==> src/rtl/traffic_monitor_if.sv <==
// Lamp, tick and fault-release signals observed by traffic_monitor, plus its status outputs.
// The master side drives the lamps; the slave side (the monitor) reports phase, dwell and faults.
interface traffic_monitor_if;
   logic       tick;
   logic [1:0] north;
   logic [1:0] east;
   logic [1:0] south;
   logic [1:0] west;
   logic       clear_fault;
   logic [3:0] phase;
   logic       tracking;
   logic       fault;
   logic [2:0] fault_code;
   logic [4:0] dwell;
   logic [7:0] cycle_count;

   modport master (
      output tick, north, east, south, west, clear_fault,
      input  phase, tracking, fault, fault_code, dwell, cycle_count
   );

   modport slave (
      input  tick, north, east, south, west, clear_fault,
      output phase, tracking, fault, fault_code, dwell, cycle_count
   );
endinterface

==> src/rtl/traffic_monitor.sv <==
// Watches a four-way junction's lamps, follows the P0..P7 phase cycle and latches the first rule violation.
// Optional feature: define TRAFFIC_MON_CYCLE_COUNT_EN to count completed P7->P0 cycles.
module traffic_monitor #(
   parameter int GREEN_MIN  = 5,
   parameter int GREEN_MAX  = 6,
   parameter int YELLOW_MAX = 2
) (
   input  logic             clk,
   input  logic             reset,
   traffic_monitor_if.slave bus
);

   typedef enum logic [1:0] {
      LAMP_RED     = 2'b00,
      LAMP_YELLOW  = 2'b01,
      LAMP_GREEN   = 2'b10,
      LAMP_ILLEGAL = 2'b11
   } lamp_e;

   typedef struct packed {
      logic [1:0] north;
      logic [1:0] east;
      logic [1:0] south;
      logic [1:0] west;
   } lamps_t;

   typedef enum logic [1:0] {
      ST_IDLE,
      ST_TRACK,
      ST_FAULT
   } state_e;

   typedef enum logic [2:0] {
      FC_NONE         = 3'd0,
      FC_ILLEGAL_LAMP = 3'd1,
      FC_MULTI_GREEN  = 3'd2,
      FC_UNKNOWN      = 3'd3,
      FC_BAD_SEQUENCE = 3'd4,
      FC_DWELL_LONG   = 3'd5,
      FC_DWELL_SHORT  = 3'd6
   } fault_e;

   localparam logic [3:0] PH_P0         = 4'd0;
   localparam logic [3:0] PH_P7         = 4'd7;
   localparam logic [3:0] PH_ALL_YELLOW = 4'd8;
   localparam logic [3:0] PH_UNKNOWN    = 4'd15;
   localparam logic [4:0] DWELL_SAT     = 5'd31;
   localparam logic [4:0] GREEN_MIN_D   = 5'(GREEN_MIN);
   localparam logic [4:0] GREEN_MAX_D   = 5'(GREEN_MAX);
   localparam logic [4:0] YELLOW_MAX_D  = 5'(YELLOW_MAX);
   localparam lamps_t     LAMPS_ALL_YELLOW = '{
      north: LAMP_YELLOW, east: LAMP_YELLOW, south: LAMP_YELLOW, west: LAMP_YELLOW
   };

   function automatic logic [3:0] decode_phase(input lamps_t l);
      logic [3:0] ph;
      case (l)
         {LAMP_GREEN,  LAMP_RED,    LAMP_RED,    LAMP_RED   }: ph = 4'd0;
         {LAMP_YELLOW, LAMP_YELLOW, LAMP_RED,    LAMP_RED   }: ph = 4'd1;
         {LAMP_RED,    LAMP_GREEN,  LAMP_RED,    LAMP_RED   }: ph = 4'd2;
         {LAMP_RED,    LAMP_YELLOW, LAMP_YELLOW, LAMP_RED   }: ph = 4'd3;
         {LAMP_RED,    LAMP_RED,    LAMP_GREEN,  LAMP_RED   }: ph = 4'd4;
         {LAMP_RED,    LAMP_RED,    LAMP_YELLOW, LAMP_YELLOW}: ph = 4'd5;
         {LAMP_RED,    LAMP_RED,    LAMP_RED,    LAMP_GREEN }: ph = 4'd6;
         {LAMP_YELLOW, LAMP_RED,    LAMP_RED,    LAMP_YELLOW}: ph = 4'd7;
         {LAMP_YELLOW, LAMP_YELLOW, LAMP_YELLOW, LAMP_YELLOW}: ph = PH_ALL_YELLOW;
         default:                                              ph = PH_UNKNOWN;
      endcase
      return ph;
   endfunction

   // Even numbered P-phases are the single-green phases, odd ones the yellow handovers.
   function automatic logic is_green_phase(input logic [3:0] ph);
      return !ph[3] && !ph[0];
   endfunction

   function automatic logic is_yellow_phase(input logic [3:0] ph);
      return !ph[3] && ph[0];
   endfunction

   lamps_t     lamps_in;
   lamps_t     samp_q;
   lamps_t     prev_q;
   logic       tick_q;
   state_e     state_q;
   state_e     state_d;
   logic [4:0] dwell_q;
   logic [4:0] dwell_d;
   fault_e     fault_code_q;
   fault_e     fault_code_d;
   fault_e     check_code;

   logic [3:0] samp_phase;
   logic [3:0] prev_phase;
   logic       change;
   logic       illegal_lane;
   logic [2:0] green_count;
   logic       multi_green;
   logic       seq_ok;
   logic       dwell_long;
   logic       dwell_short;
   logic [4:0] dwell_track;

   assign lamps_in = '{north: bus.north, east: bus.east, south: bus.south, west: bus.west};

   // Lamps and tick are registered together so a tick presented with a new pattern lands on the change cycle.
   always_ff @(posedge clk or negedge reset) begin
      if (!reset) begin
         samp_q <= LAMPS_ALL_YELLOW;
         prev_q <= LAMPS_ALL_YELLOW;
         tick_q <= 1'b0;
      end else begin
         // NOTE: non-blocking so prev_q captures the samp_q value from before this edge.
         samp_q <= lamps_in;
         prev_q <= samp_q;
         tick_q <= bus.tick;
      end
   end

   assign samp_phase = decode_phase(samp_q);
   assign prev_phase = decode_phase(prev_q);
   assign change     = (samp_q != prev_q);

   assign illegal_lane = (samp_q.north == LAMP_ILLEGAL) || (samp_q.east == LAMP_ILLEGAL) ||
                         (samp_q.south == LAMP_ILLEGAL) || (samp_q.west == LAMP_ILLEGAL);
   assign green_count  = 3'(samp_q.north == LAMP_GREEN) + 3'(samp_q.east == LAMP_GREEN) +
                         3'(samp_q.south == LAMP_GREEN) + 3'(samp_q.west == LAMP_GREEN);
   assign multi_green  = (green_count >= 3'd2);

   assign seq_ok = ((prev_phase == PH_ALL_YELLOW) && (samp_phase == PH_P0)) ||
                   (!prev_phase[3] && (samp_phase == {1'b0, prev_phase[2:0] + 3'd1}));

   // On a change cycle dwell_q still belongs to the outgoing pattern, so the long check waits a cycle.
   assign dwell_long  = !change &&
                        ((is_green_phase(samp_phase)  && (dwell_q > GREEN_MAX_D)) ||
                         (is_yellow_phase(samp_phase) && (dwell_q > YELLOW_MAX_D)));
   assign dwell_short = change && is_green_phase(prev_phase) && (dwell_q < GREEN_MIN_D);

   assign dwell_track = change                          ? 5'd0 :
                        (tick_q && (dwell_q != DWELL_SAT)) ? dwell_q + 5'd1 : dwell_q;

   // Ordered lowest code first so simultaneous violations report the smallest code.
   always_comb begin
      check_code = FC_NONE;
      if (illegal_lane) begin
         check_code = FC_ILLEGAL_LAMP;
      end else if (multi_green) begin
         check_code = FC_MULTI_GREEN;
      end else if (state_q == ST_TRACK) begin
         if (samp_phase == PH_UNKNOWN) begin
            check_code = FC_UNKNOWN;
         end else if (change && !seq_ok) begin
            check_code = FC_BAD_SEQUENCE;
         end else if (dwell_long) begin
            check_code = FC_DWELL_LONG;
         end else if (dwell_short) begin
            check_code = FC_DWELL_SHORT;
         end
      end
   end

   always_comb begin
      // NOTE: every output of this block gets a default first, so no path can infer a latch.
      state_d      = state_q;
      dwell_d      = dwell_q;
      fault_code_d = fault_code_q;
      case (state_q)
         ST_IDLE: begin
            dwell_d = 5'd0;
            if (check_code != FC_NONE) begin
               state_d      = ST_FAULT;
               fault_code_d = check_code;
            end else if ((samp_phase == PH_ALL_YELLOW) || (samp_phase == PH_P0)) begin
               state_d = ST_TRACK;
            end
         end
         ST_TRACK: begin
            if (check_code != FC_NONE) begin
               state_d      = ST_FAULT;
               fault_code_d = check_code;
            end else begin
               dwell_d = dwell_track;
            end
         end
         ST_FAULT: begin
            if (bus.clear_fault) begin
               state_d      = ST_IDLE;
               fault_code_d = FC_NONE;
               dwell_d      = 5'd0;
            end
         end
         default: begin
            state_d      = ST_IDLE;
            fault_code_d = FC_NONE;
            dwell_d      = 5'd0;
         end
      endcase
   end

   always_ff @(posedge clk or negedge reset) begin
      if (!reset) begin
         state_q      <= ST_IDLE;
         dwell_q      <= 5'd0;
         fault_code_q <= FC_NONE;
      end else begin
         state_q      <= state_d;
         dwell_q      <= dwell_d;
         fault_code_q <= fault_code_d;
      end
   end

`ifdef TRAFFIC_MON_CYCLE_COUNT_EN
   logic [7:0] cycle_count_q;
   logic       cycle_done;

   assign cycle_done = (state_q == ST_TRACK) && (check_code == FC_NONE) && change &&
                       (prev_phase == PH_P7) && (samp_phase == PH_P0);

   always_ff @(posedge clk or negedge reset) begin
      if (!reset) begin
         cycle_count_q <= 8'd0;
      end else if (cycle_done) begin
         cycle_count_q <= cycle_count_q + 8'd1;
      end
   end

   assign bus.cycle_count = cycle_count_q;
`else
   assign bus.cycle_count = 8'd0;
`endif

   assign bus.phase      = samp_phase;
   assign bus.tracking   = (state_q == ST_TRACK);
   assign bus.fault      = (state_q == ST_FAULT);
   assign bus.fault_code = fault_code_q;
   assign bus.dwell      = dwell_q;

endmodule

==> src/flat_wrapper.sv <==
// flat-port wrapper written by rule: the top's interface ports become plain ports
module traffic_monitor_flat 
#(
   parameter int GREEN_MIN  = 5,
   parameter int GREEN_MAX  = 6,
   parameter int YELLOW_MAX = 2
)
  (clk, reset, bus_tick, bus_north, bus_east, bus_south, bus_west, bus_clear_fault, bus_phase, bus_tracking, bus_fault, bus_fault_code, bus_dwell, bus_cycle_count);
  traffic_monitor_if bus_i ();
  input  logic clk;
  input  logic reset;
  input wire logic [$bits(bus_i.tick)-1:0] bus_tick;
  input wire logic [$bits(bus_i.north)-1:0] bus_north;
  input wire logic [$bits(bus_i.east)-1:0] bus_east;
  input wire logic [$bits(bus_i.south)-1:0] bus_south;
  input wire logic [$bits(bus_i.west)-1:0] bus_west;
  input wire logic [$bits(bus_i.clear_fault)-1:0] bus_clear_fault;
  output wire logic [$bits(bus_i.phase)-1:0] bus_phase;
  output wire logic [$bits(bus_i.tracking)-1:0] bus_tracking;
  output wire logic [$bits(bus_i.fault)-1:0] bus_fault;
  output wire logic [$bits(bus_i.fault_code)-1:0] bus_fault_code;
  output wire logic [$bits(bus_i.dwell)-1:0] bus_dwell;
  output wire logic [$bits(bus_i.cycle_count)-1:0] bus_cycle_count;
  assign bus_i.tick = bus_tick;
  assign bus_i.north = bus_north;
  assign bus_i.east = bus_east;
  assign bus_i.south = bus_south;
  assign bus_i.west = bus_west;
  assign bus_i.clear_fault = bus_clear_fault;
  assign bus_phase = bus_i.phase;
  assign bus_tracking = bus_i.tracking;
  assign bus_fault = bus_i.fault;
  assign bus_fault_code = bus_i.fault_code;
  assign bus_dwell = bus_i.dwell;
  assign bus_cycle_count = bus_i.cycle_count;
  traffic_monitor #(.GREEN_MIN(GREEN_MIN), .GREEN_MAX(GREEN_MAX), .YELLOW_MAX(YELLOW_MAX)) u_core (.clk(clk), .reset(reset), .bus(bus_i));
endmodule
==> config.mk <==
export PLATFORM = asap7
export DESIGN_NAME = traffic_monitor_flat
export DESIGN_NICKNAME = d
export VERILOG_FILES = /design/src/rtl/traffic_monitor_if.sv /design/src/rtl/traffic_monitor.sv /design/src/flat_wrapper.sv
export SDC_FILE = /design/constraint.sdc
export NUM_CORES = 1
export LEC_CHECK = 0
export BUFFER_PORTS_ARGS = -buffer_cell BUFx2_ASAP7_75t_R
export CORE_ASPECT_RATIO = 1.4
export CORE_MARGIN = 1
export CORE_UTILIZATION = 37
export CORNER = BC
export DETAILED_ROUTE_END_ITERATION = 7
export MAX_ROUTING_LAYER = M5
export PLACE_DENSITY_LB_ADDON = 0.25
export SLEW_MARGIN = 20
export SYNTH_ARGS = -nofsm -noshare
export SYNTH_HDL_FRONTEND = slang
export SYNTH_SLANG_ARGS = --single-unit
==> constraint.sdc <==
# times in ps, capacitances in fF
create_clock -name clk -period 790 [get_ports clk]
set_clock_uncertainty 5 [all_clocks]
set_input_delay 0 -clock clk [delete_from_list [all_inputs] [get_ports clk]]
set_output_delay 0 -clock clk [all_outputs]
set_load 2 [all_outputs]
==> run summary, run 1 <==
Crit path cell chain: AND4x2 -> AND5x2 -> AO211x2 -> OR3x2 -> AOI22x1 -> AOI22x1 -> AO211x2 -> AND2x2 -> OA21x2 -> AND5x1 -> AO211x2
CP startpoint: u_core.samp_q[4]
DP Cell Count: 361
R2R Path End: u_core.bus.dwell[4]
H-tree level count: 1
Estimated wirelength of the detail-placed design: 520 microns
Nets: 350
Diodes inserted: 0
Chip Height: 12.9 microns
# DRC: 0
Flops & latches, synth: 27
Unrepaired setup endpoints after global routing: false
Slowest stage cell, crit path: DFFASRHQNx1
Commonest non-fill, non-tap cell in the layout: BUFx2
Crit-path most repeated cell: AO211x2
Skew-Pair Late Insertion Delay: 43 ps
PostCTS Resize Cnt: 0
Max-slew headroom: 67.2%
R2r setup slk: 437 ps
Gate power share: 32.8%
Vias in the first global route: 2408
Hold-fix buffers, CTS: 52
Fin Setup TNS: 0 ps
Tot GR Track Use: 8.50%
Share of layout cells above drive strength 1: 41.5%
Final hold vios: 0
Vias per cell: 6.19
Sequential cell area: 10.2 sq um
Gpl congestion: 0.592
Async SR Flop Fraction: 100%
Power per cell area: 2800 nW/um^2
Global-route wire length before repair: 1090 microns
Slew Viols, Final: 0
Sw frac: 37.0%
Worst-path maximum fanout: 8
Most frequent cells in the layout: BUFx2 (77), INVx1 (30), DFFASRHQNx1 (27), TIEHIx1 (27), AND4x1 (18)
Slew @ Worst Pin: 105 ps
Row count: 40
Syn avg cell area: 0.132 sq um
DRT antenna net count: 0
DRT iter0 DRCs: 39
Final wirelength: 666 microns
Pin count of the biggest net entering global routing: 28
Worst r2r src: u_core.samp_q[4]
Status: completed
CTS clk-pin slew, worst paths: 23 ps
Hold slack: 4.64 ps
WP data arrival: 379 ps
Power share of the clock group: 24.5%
Required time of the worst setup path: 815 ps
Final cell count without fillers: 417
Die area: 126 sq um
Max-cap violations: 0
Fin area: 39.8 sq um
Initial core utilization: 37.6%
DP Area: 35.7 sq um
Post-CTS Setup Bufs: 0
Die W: 9.78 microns
Fill cell count: 430
Peak VDD IR: 1.02 mV
Congestion Overflow GR: 0
Sequential fraction of the synthesis area: 32.6%
Tmin final: 354 ps
Ys flop type: DFFASRHQNx1
Clock buffer count from CTS: 3
Setup crit end kind: register
Area occupied by multi-input gates: 18.3 sq um
Worst Hold Class: primary input to async pin
Yosys warns: 1
Netlist Area Pre-Place: 31.4 sq um
Tcrit/Tclk final: 44.7%
Critical path type: register to register
Layout area overhead: 26.9%
Psw: 41.3 uW
Netlist cell types: 41
Reg2Reg Depth: 11
Leakage power: 22.4 nW
Pint: 70.2 uW
Largest stage delay, worst path: 64 ps
Core Area: 83.4 sq um
Fmax: 2.83 GHz
Cells after synthesis: 238
Seq pwr share: 42.7%
CTS max path bufs: 2
IO Count: 34
WL/cell: 1.60 microns
Crit start category: register
Routed vias: 2582
Detailed Routing Iterations Pass 1: 3
Clock sinks: 27
Input/output buffers: 25
CTS tree: built
Root buf cell: BUFx4
Final setup viols: 0
Overall Power: 111 uW
final cells by class:
type,count,area share [%]
flip-flops and latches,27,25.7
tie cells,35,3.84
well taps,80,5.85
clock inverters,1,0.220
multi-input cells,162,46.0
inverters,32,3.59
repair buffers,77,14.1
clock buffers,3,0.768
stage by stage:
| stage | utilization, % | setup slack, ps |
|---|---|---|
| after global placement | 42.8 | 445 |
| after CTS | 47.8 | 439 |
| after global routing | 47.8 | 426 |
| final | 47.8 | 437 |
| after floorplan | - | 468 |
| after detailed placement | 42.8 | 442 |
cell usage after synthesis (2+ instances only):
library cell | instances | area share, %
INVx1 | 30 | 4.2
DFFASRHQNx1 | 27 | 33
AND4x1 | 18 | 5.9
AND2x2 | 14 | 3.9
NAND2x1 | 14 | 3.9
AND3x1 | 12 | 3.3
AND5x1 | 12 | 4.5
AO21x1 | 12 | 3.3
BUFx2 | 11 | 2.6
OA21x2 | 10 | 3.3
NOR2x1 | 8 | 2.2
XNOR2x2 | 8 | 4.1
OR3x1 | 7 | 2.0
AO211x2 | 5 | 3.7
OR2x2 | 5 | 1.4
AOI22x1 | 4 | 1.9
OAI22x1 | 4 | 1.9
BUFx6f | 3 | 1.4
OA211x2 | 3 | 1.1
OAI21x1 | 3 | 1.1
AND4x2 | 2 | 0.74
AO221x1 | 2 | 0.93
AO22x1 | 2 | 0.84
INVx2 | 2 | 0.37
OR4x1 | 2 | 0.65
XNOR2x1 | 2 | 1.1
XOR2x2 | 2 | 1.0
layer usage:
layer | vias up | routed length, microns | track usage, %
M1 | 1015 | - | -
M2 | 1436 | 229 | 11.7
M3 | 112 | 390 | 16.5
M4 | 19 | 30 | 1.30
M5 | 0 | 15 | 1.40
M6 | 0 | 0 | -
M7 | - | 0 | -
critical path, delay by kind of cell (launching register included):
kind	cells	cell delay (ps)
AOI/OAI and AO/OA	6	120
DFF	1	64
and+or+nand+nor	5	148
power by group through the flow:
stage	combinational, mW	sequential [mW]	clock, mW
6_report	0.0366	0.0475	0.0273
3_5_place_dp	0.0306	0.0487	0
3_3_place_gp	0.0305	0.0487	0
4_1_cts	0.0364	0.0476	0.0278
2_1_floorplan	0.0272	0.0466	0
5_1_grt	0.0383	0.0480	0.0289
state kept, by name, indices dropped and copies added, names as in the netlist:
name,flops
u_core.prev_q,8
u_core.tick_q,1
u_core.samp_q,8
u_core.bus.dwell,5
u_core.state_q,2
u_core.bus.fault_code,3
how the worst max path moves through the flow:
stage / to / slack (ps) / cells past startpoint
final: u_core.bus.dwell[4] / 437 / 11
after CTS: u_core.bus.dwell[4] / 439 / 11
after global routing: u_core.bus.dwell[2] / 426 / 11
after global placement: u_core.bus.dwell[4] / 445 / 11
after detailed placement: u_core.bus.dwell[4] / 442 / 11
after floorplan: u_core.bus.dwell[1] / 468 / 12
cell families (layout without fill, tap and decap cells):
group           Yosys count  after routing  share of synthesized area (%)
xor+xnor                 12             12                           6.22
other cells               2             35                          0.279
fa+ha+maj                 1              1                          0.418
buf+inv                  47            113                           8.78
simple gates             97             97                           30.1
flops                    27             27                           32.6
compound gates           52             52                           21.6
No activity file was read; power rests on OpenSTA's default activity.
==> inputs of run 2 (changes only) <==
- clock period: 790 -> 345 ps (I/O delays scaled with it)
==> run summary, run 2 (synthesis results as in run 1) <==
DRT antenna net count: 0
WL M3: 424 microns
WP data arrival: 360 ps
Crit start category: register
Die W: 9.78 microns
Commonest non-fill, non-tap cell in the layout: BUFx2
Worst-path maximum fanout: 8
Most frequent cells in the layout: BUFx2 (77), INVx1 (30), DFFASRHQNx1 (27), TIEHIx1 (27), AND4x1 (18)
Sequential cell area: 10.2 sq um
Setup crit end kind: register
Fmax: 2.98 GHz
IO Count: 34
Share of layout cells above drive strength 1: 43.6%
Initial core utilization: 37.6%
Hold slack: -2.44 ps
Power per cell area: 6290 nW/um^2
Final setup viols: 0
CTS tree: built
Crit-path most repeated cell: AO211x2
Clock sinks: 27
Crit path cell chain: AND4x2 -> AND5x2 -> AO211x2 -> OR3x2 -> AOI22x1 -> AOI22x1 -> AO211x2 -> AND2x2 -> OA21x2 -> AND5x1 -> AO211x2
M4 Wirelength: 33 microns
Tmin final: 335 ps
Max-cap violations: 0
Tot GR Track Use: 9.08%
Overall Power: 257 uW
CTS max path bufs: 2
Leakage power: 23.2 nW
Slew Viols, Final: 0
Slew @ Worst Pin: 97.9 ps
Worst r2r src: u_core.samp_q[3]
Core Area: 83.4 sq um
Nets: 362
H-tree level count: 1
Skew-Pair Late Insertion Delay: 42 ps
Largest stage delay, worst path: 63 ps
Unrepaired setup endpoints after global routing: false
WL/cell: 1.64 microns
Worst Hold Class: primary input to async pin
Vias in the first global route: 2533
Final hold vios: 8
Pin count of the biggest net entering global routing: 28
M2 WL: 224 microns
Detailed Routing Iterations Pass 1: 4
Input/output buffers: 25
Slowest stage cell, crit path: DFFASRHQNx1
Routed vias: 2574
Critical path type: register to register
# DRC: 0
Area occupied by multi-input gates: 18.3 sq um
CTS clk-pin slew, worst paths: 22 ps
Tcrit/Tclk final: 97.2%
CP startpoint: u_core.samp_q[3]
Chip Height: 12.9 microns
Row count: 40
Peak VDD IR: 2.16 mV
Clock buffer count from CTS: 3
Die area: 126 sq um
Fill cell count: 467
Required time of the worst setup path: 370 ps
Estimated wirelength of the detail-placed design: 555 microns
Vias per cell: 6.00
Global-route wire length before repair: 1130 microns
Final wirelength: 702 microns
Top Family by Delay on Critical Path: simple AND/OR/NAND/NOR gates
Diodes inserted: 0
Post-CTS Setup Bufs: 0
Failing checks: negative hold slack
WP buf/inv: 0
Congestion Overflow GR: 0
DRT iter0 DRCs: 37
Gpl congestion: 0.602
Status: complete, but fails checks
Fin Setup TNS: 0 ps
Layout area overhead: 30.3%
Max-slew headroom: 69.4%
Top layer in use: M5
Root buf cell: BUFx4
-- run 2: what timing repair did --
action,in CTS,in global routing
hold endpoints to repair,40,0
hold buffers,51,0
resized for setup,0,0
-- run 2: layout make-up --
cell class                      count  share of cell area [%]
Inverter                           32                    3.49
Timing Repair Buffer               89                    16.3
Tie cell                           35                    3.74
Clock buffer                        4                   0.927
Sequential cell                    27                    25.0
Tap cell                           80                    5.70
Multi-Input combinational cell    162                    44.8
-- run 2: path summary, 6_finish.rpt --
check	endpoint	slack [ps]	depth (start not counted)
hold / removal	u_core.bus.dwell[4]	-2	4
setup reg to reg	u_core.bus.dwell[4]	10	11
max in group asynchronous	u_core.samp_q[4]	287	4
setup / recovery	u_core.bus.dwell[4]	10	11
min in group clk	u_core.bus.fault_code[2]	6	6
hold reg to reg	u_core.prev_q[6]	37	1
-- run 2: metal layers --
layer / vias to the layer above / track usage [%]
M1: 1039 / -
M3: 96 / 18.0
M6: 0 / -
M7: - / -
M2: 1418 / 11.7
M5: 0 / 2.10
M4: 21 / 1.40
-- run 2: power breakdown --
part           switching, mW  leakage (nW)  internal (mW)
Sequential            0.0104          3.06         0.0953
Clock                 0.0357         0.272         0.0248
Combinational         0.0456          19.9         0.0452
-- run 2: through the flow --
stage | std cells | area, sq um | setup slack, ps | utilization (%)
final | 429 | 40.9 | 9.74 | 49.0
after global routing | 429 | 40.9 | 2.52 | 49.0
after CTS | 429 | 40.9 | 8.26 | 49.0
after detailed placement | 374 | 36.8 | 11.7 | 44.1
after global placement | 374 | 36.8 | 14.9 | 44.1
after floorplan | 271 | 32.8 | 22.9 | -
-- run 2: worst reg2reg max path: cells and delay by family, from the launching register on --
| kind | cells | stage delay, ps |
|---|---|---|
| AOI/OAI and AO/OA | 6 | 119 |
| and+or+nand+nor | 5 | 138 |
| DFF | 1 | 63 |
==> inputs of run 3 (changes only) <==
- clock period: 345 -> 400 ps (I/O delays scaled with it)
==> run summary, run 3 (synthesis results as in run 1) <==
Status: completed
Congestion Overflow GR: 0
Share of layout cells above drive strength 1: 41.4%
Top layer in use: M5
Layout area overhead: 26.7%
DRT iter0 DRCs: 33
Diodes inserted: 0
Final hold vios: 0
Worst-path maximum fanout: 8
Skew-Pair Late Insertion Delay: 41 ps
Input/output buffers: 25
Row count: 40
Reg2Reg Depth: 11
Nets: 349
Dpl ws: 50.3 ps
Initial core utilization: 37.6%
Most frequent cells in the layout: BUFx2 (77), INVx1 (30), DFFASRHQNx1 (27), TIEHIx1 (27), AND4x1 (18)
Critical path type: register to register
Tot GR Track Use: 8.68%
Clock buffer count from CTS: 3
Max-slew headroom: 66.0%
Gpl congestion: 0.592
Clock sinks: 27
Hold Crit Depth: 5
Crit start category: register
Fmax: 2.84 GHz
Commonest non-fill, non-tap cell in the layout: BUFx2
M2 WL: 233 microns
Leakage power: 22.3 nW
# DRC: 0
WP data arrival: 377 ps
Final wirelength: 674 microns
CTS tree: built
Sequential cell area: 10.2 sq um
Setup crit end kind: register
WL M3: 390 microns
Chip Height: 12.9 microns
Area occupied by multi-input gates: 18.3 sq um
Vias in the first global route: 2446
Unrepaired setup endpoints after global routing: false
Die W: 9.78 microns
Die area: 126 sq um
Required time of the worst setup path: 425 ps
IO Count: 34
CTS clk-pin slew, worst paths: 21 ps
H-tree level count: 1
Worst Hold Class: primary input to register
Fill cell count: 438
Fin Setup TNS: 0 ps
R2R Path End: u_core.bus.dwell[4]
PostCTS Resize Cnt: 0
PnR worst setup slack: 47.6 ps
Post-CTS Setup Bufs: 0
R2r setup slk: 48 ps
Final setup viols: 0
Routed vias: 2519
Global-route wire length before repair: 1100 microns
Slew @ Worst Pin: 109 ps
Estimated wirelength of the detail-placed design: 519 microns
Power per cell area: 5460 nW/um^2
M4 Wirelength: 34 microns
Hold-fix buffers, CTS: 50
Hold_sp: bus_clear_fault
Hold Path End: u_core.state_q[1]
Tcrit/Tclk final: 88.1%
Peak VDD IR: 1.99 mV
WL/cell: 1.62 microns
Overall Power: 217 uW
Detailed Routing Iterations Pass 1: 4
Max-cap violations: 0
Pin count of the biggest net entering global routing: 28
Vias per cell: 6.06
Core Area: 83.4 sq um
DRT antenna net count: 0
CTS max path bufs: 2
Tmin final: 352 ps
Slew Viols, Final: 0
Root buf cell: BUFx4
Worst r2r src: u_core.samp_q[4]
## run 3: cell count changes in the layout (fill, tap and decap cells not counted)
cell   previous run  this run
BUFx3            13         0
## run 3: where the power goes
group / internal, mW / leakage, nW / switching [mW]
sequential: 0.0823 / 3.06 / 0.0118
clock: 0.0214 / 0.272 / 0.0301
combinational: 0.0359 / 19.0 / 0.0358
## run 3: layout make-up
| type | instances | area share (%) |
|---|---|---|
| well taps | 80 | 5.87 |
| multi-input cells | 162 | 46.1 |
| tie cells | 35 | 3.85 |
| inverters | 32 | 3.59 |
| flip-flops and latches | 27 | 25.7 |
| clock buffers | 4 | 0.953 |
| repair buffers | 76 | 13.9 |
## run 3: routing by layer
metal	global-route usage, %	vias to the layer above
M4	1.40	21
M7	-	-
M1	-	1012
M5	1.54	0
M6	-	0
M2	11.8	1380
M3	16.9	106
## run 3: worst max path at each step
stage	from	end	slack (ps)	depth (start not counted)
after floorplan	u_core.samp_q[3]	u_core.bus.dwell[1]	78	12
after global placement	u_core.samp_q[4]	u_core.bus.dwell[4]	55	11
after detailed placement	u_core.samp_q[4]	u_core.bus.dwell[4]	50	11
after CTS	u_core.samp_q[4]	u_core.bus.dwell[1]	48	11
after global routing	u_core.samp_q[4]	u_core.bus.dwell[1]	38	11
final	u_core.samp_q[4]	u_core.bus.dwell[4]	48	11
## run 3: worst max-delay path, stage by stage (launching register included)
cell	delay, ps
DFFASRHQNx1	65
AND4x2	42
AND5x2	34
AO211x2	28
OR3x2	23
AOI22x1	13
AOI22x1	13
AO211x2	24
AND2x2	18
OA21x2	24
AND5x1	31
AO211x2	18
## run 3: metrics by stage
| step | hold slack, ps | instance area [sq um] | instances | util, % |
|---|---|---|---|---|
| floorplan | -30.8 | 32.8 | 271 | - |
| global placement | -3.94 | 35.7 | 361 | 42.8 |
| detailed placement | -3.89 | 35.7 | 361 | 42.8 |
| CTS | 0.755 | 39.7 | 415 | 47.6 |
| global route | 0.856 | 39.8 | 416 | 47.7 |
| finish | 1.15 | 39.8 | 416 | 47.7 |
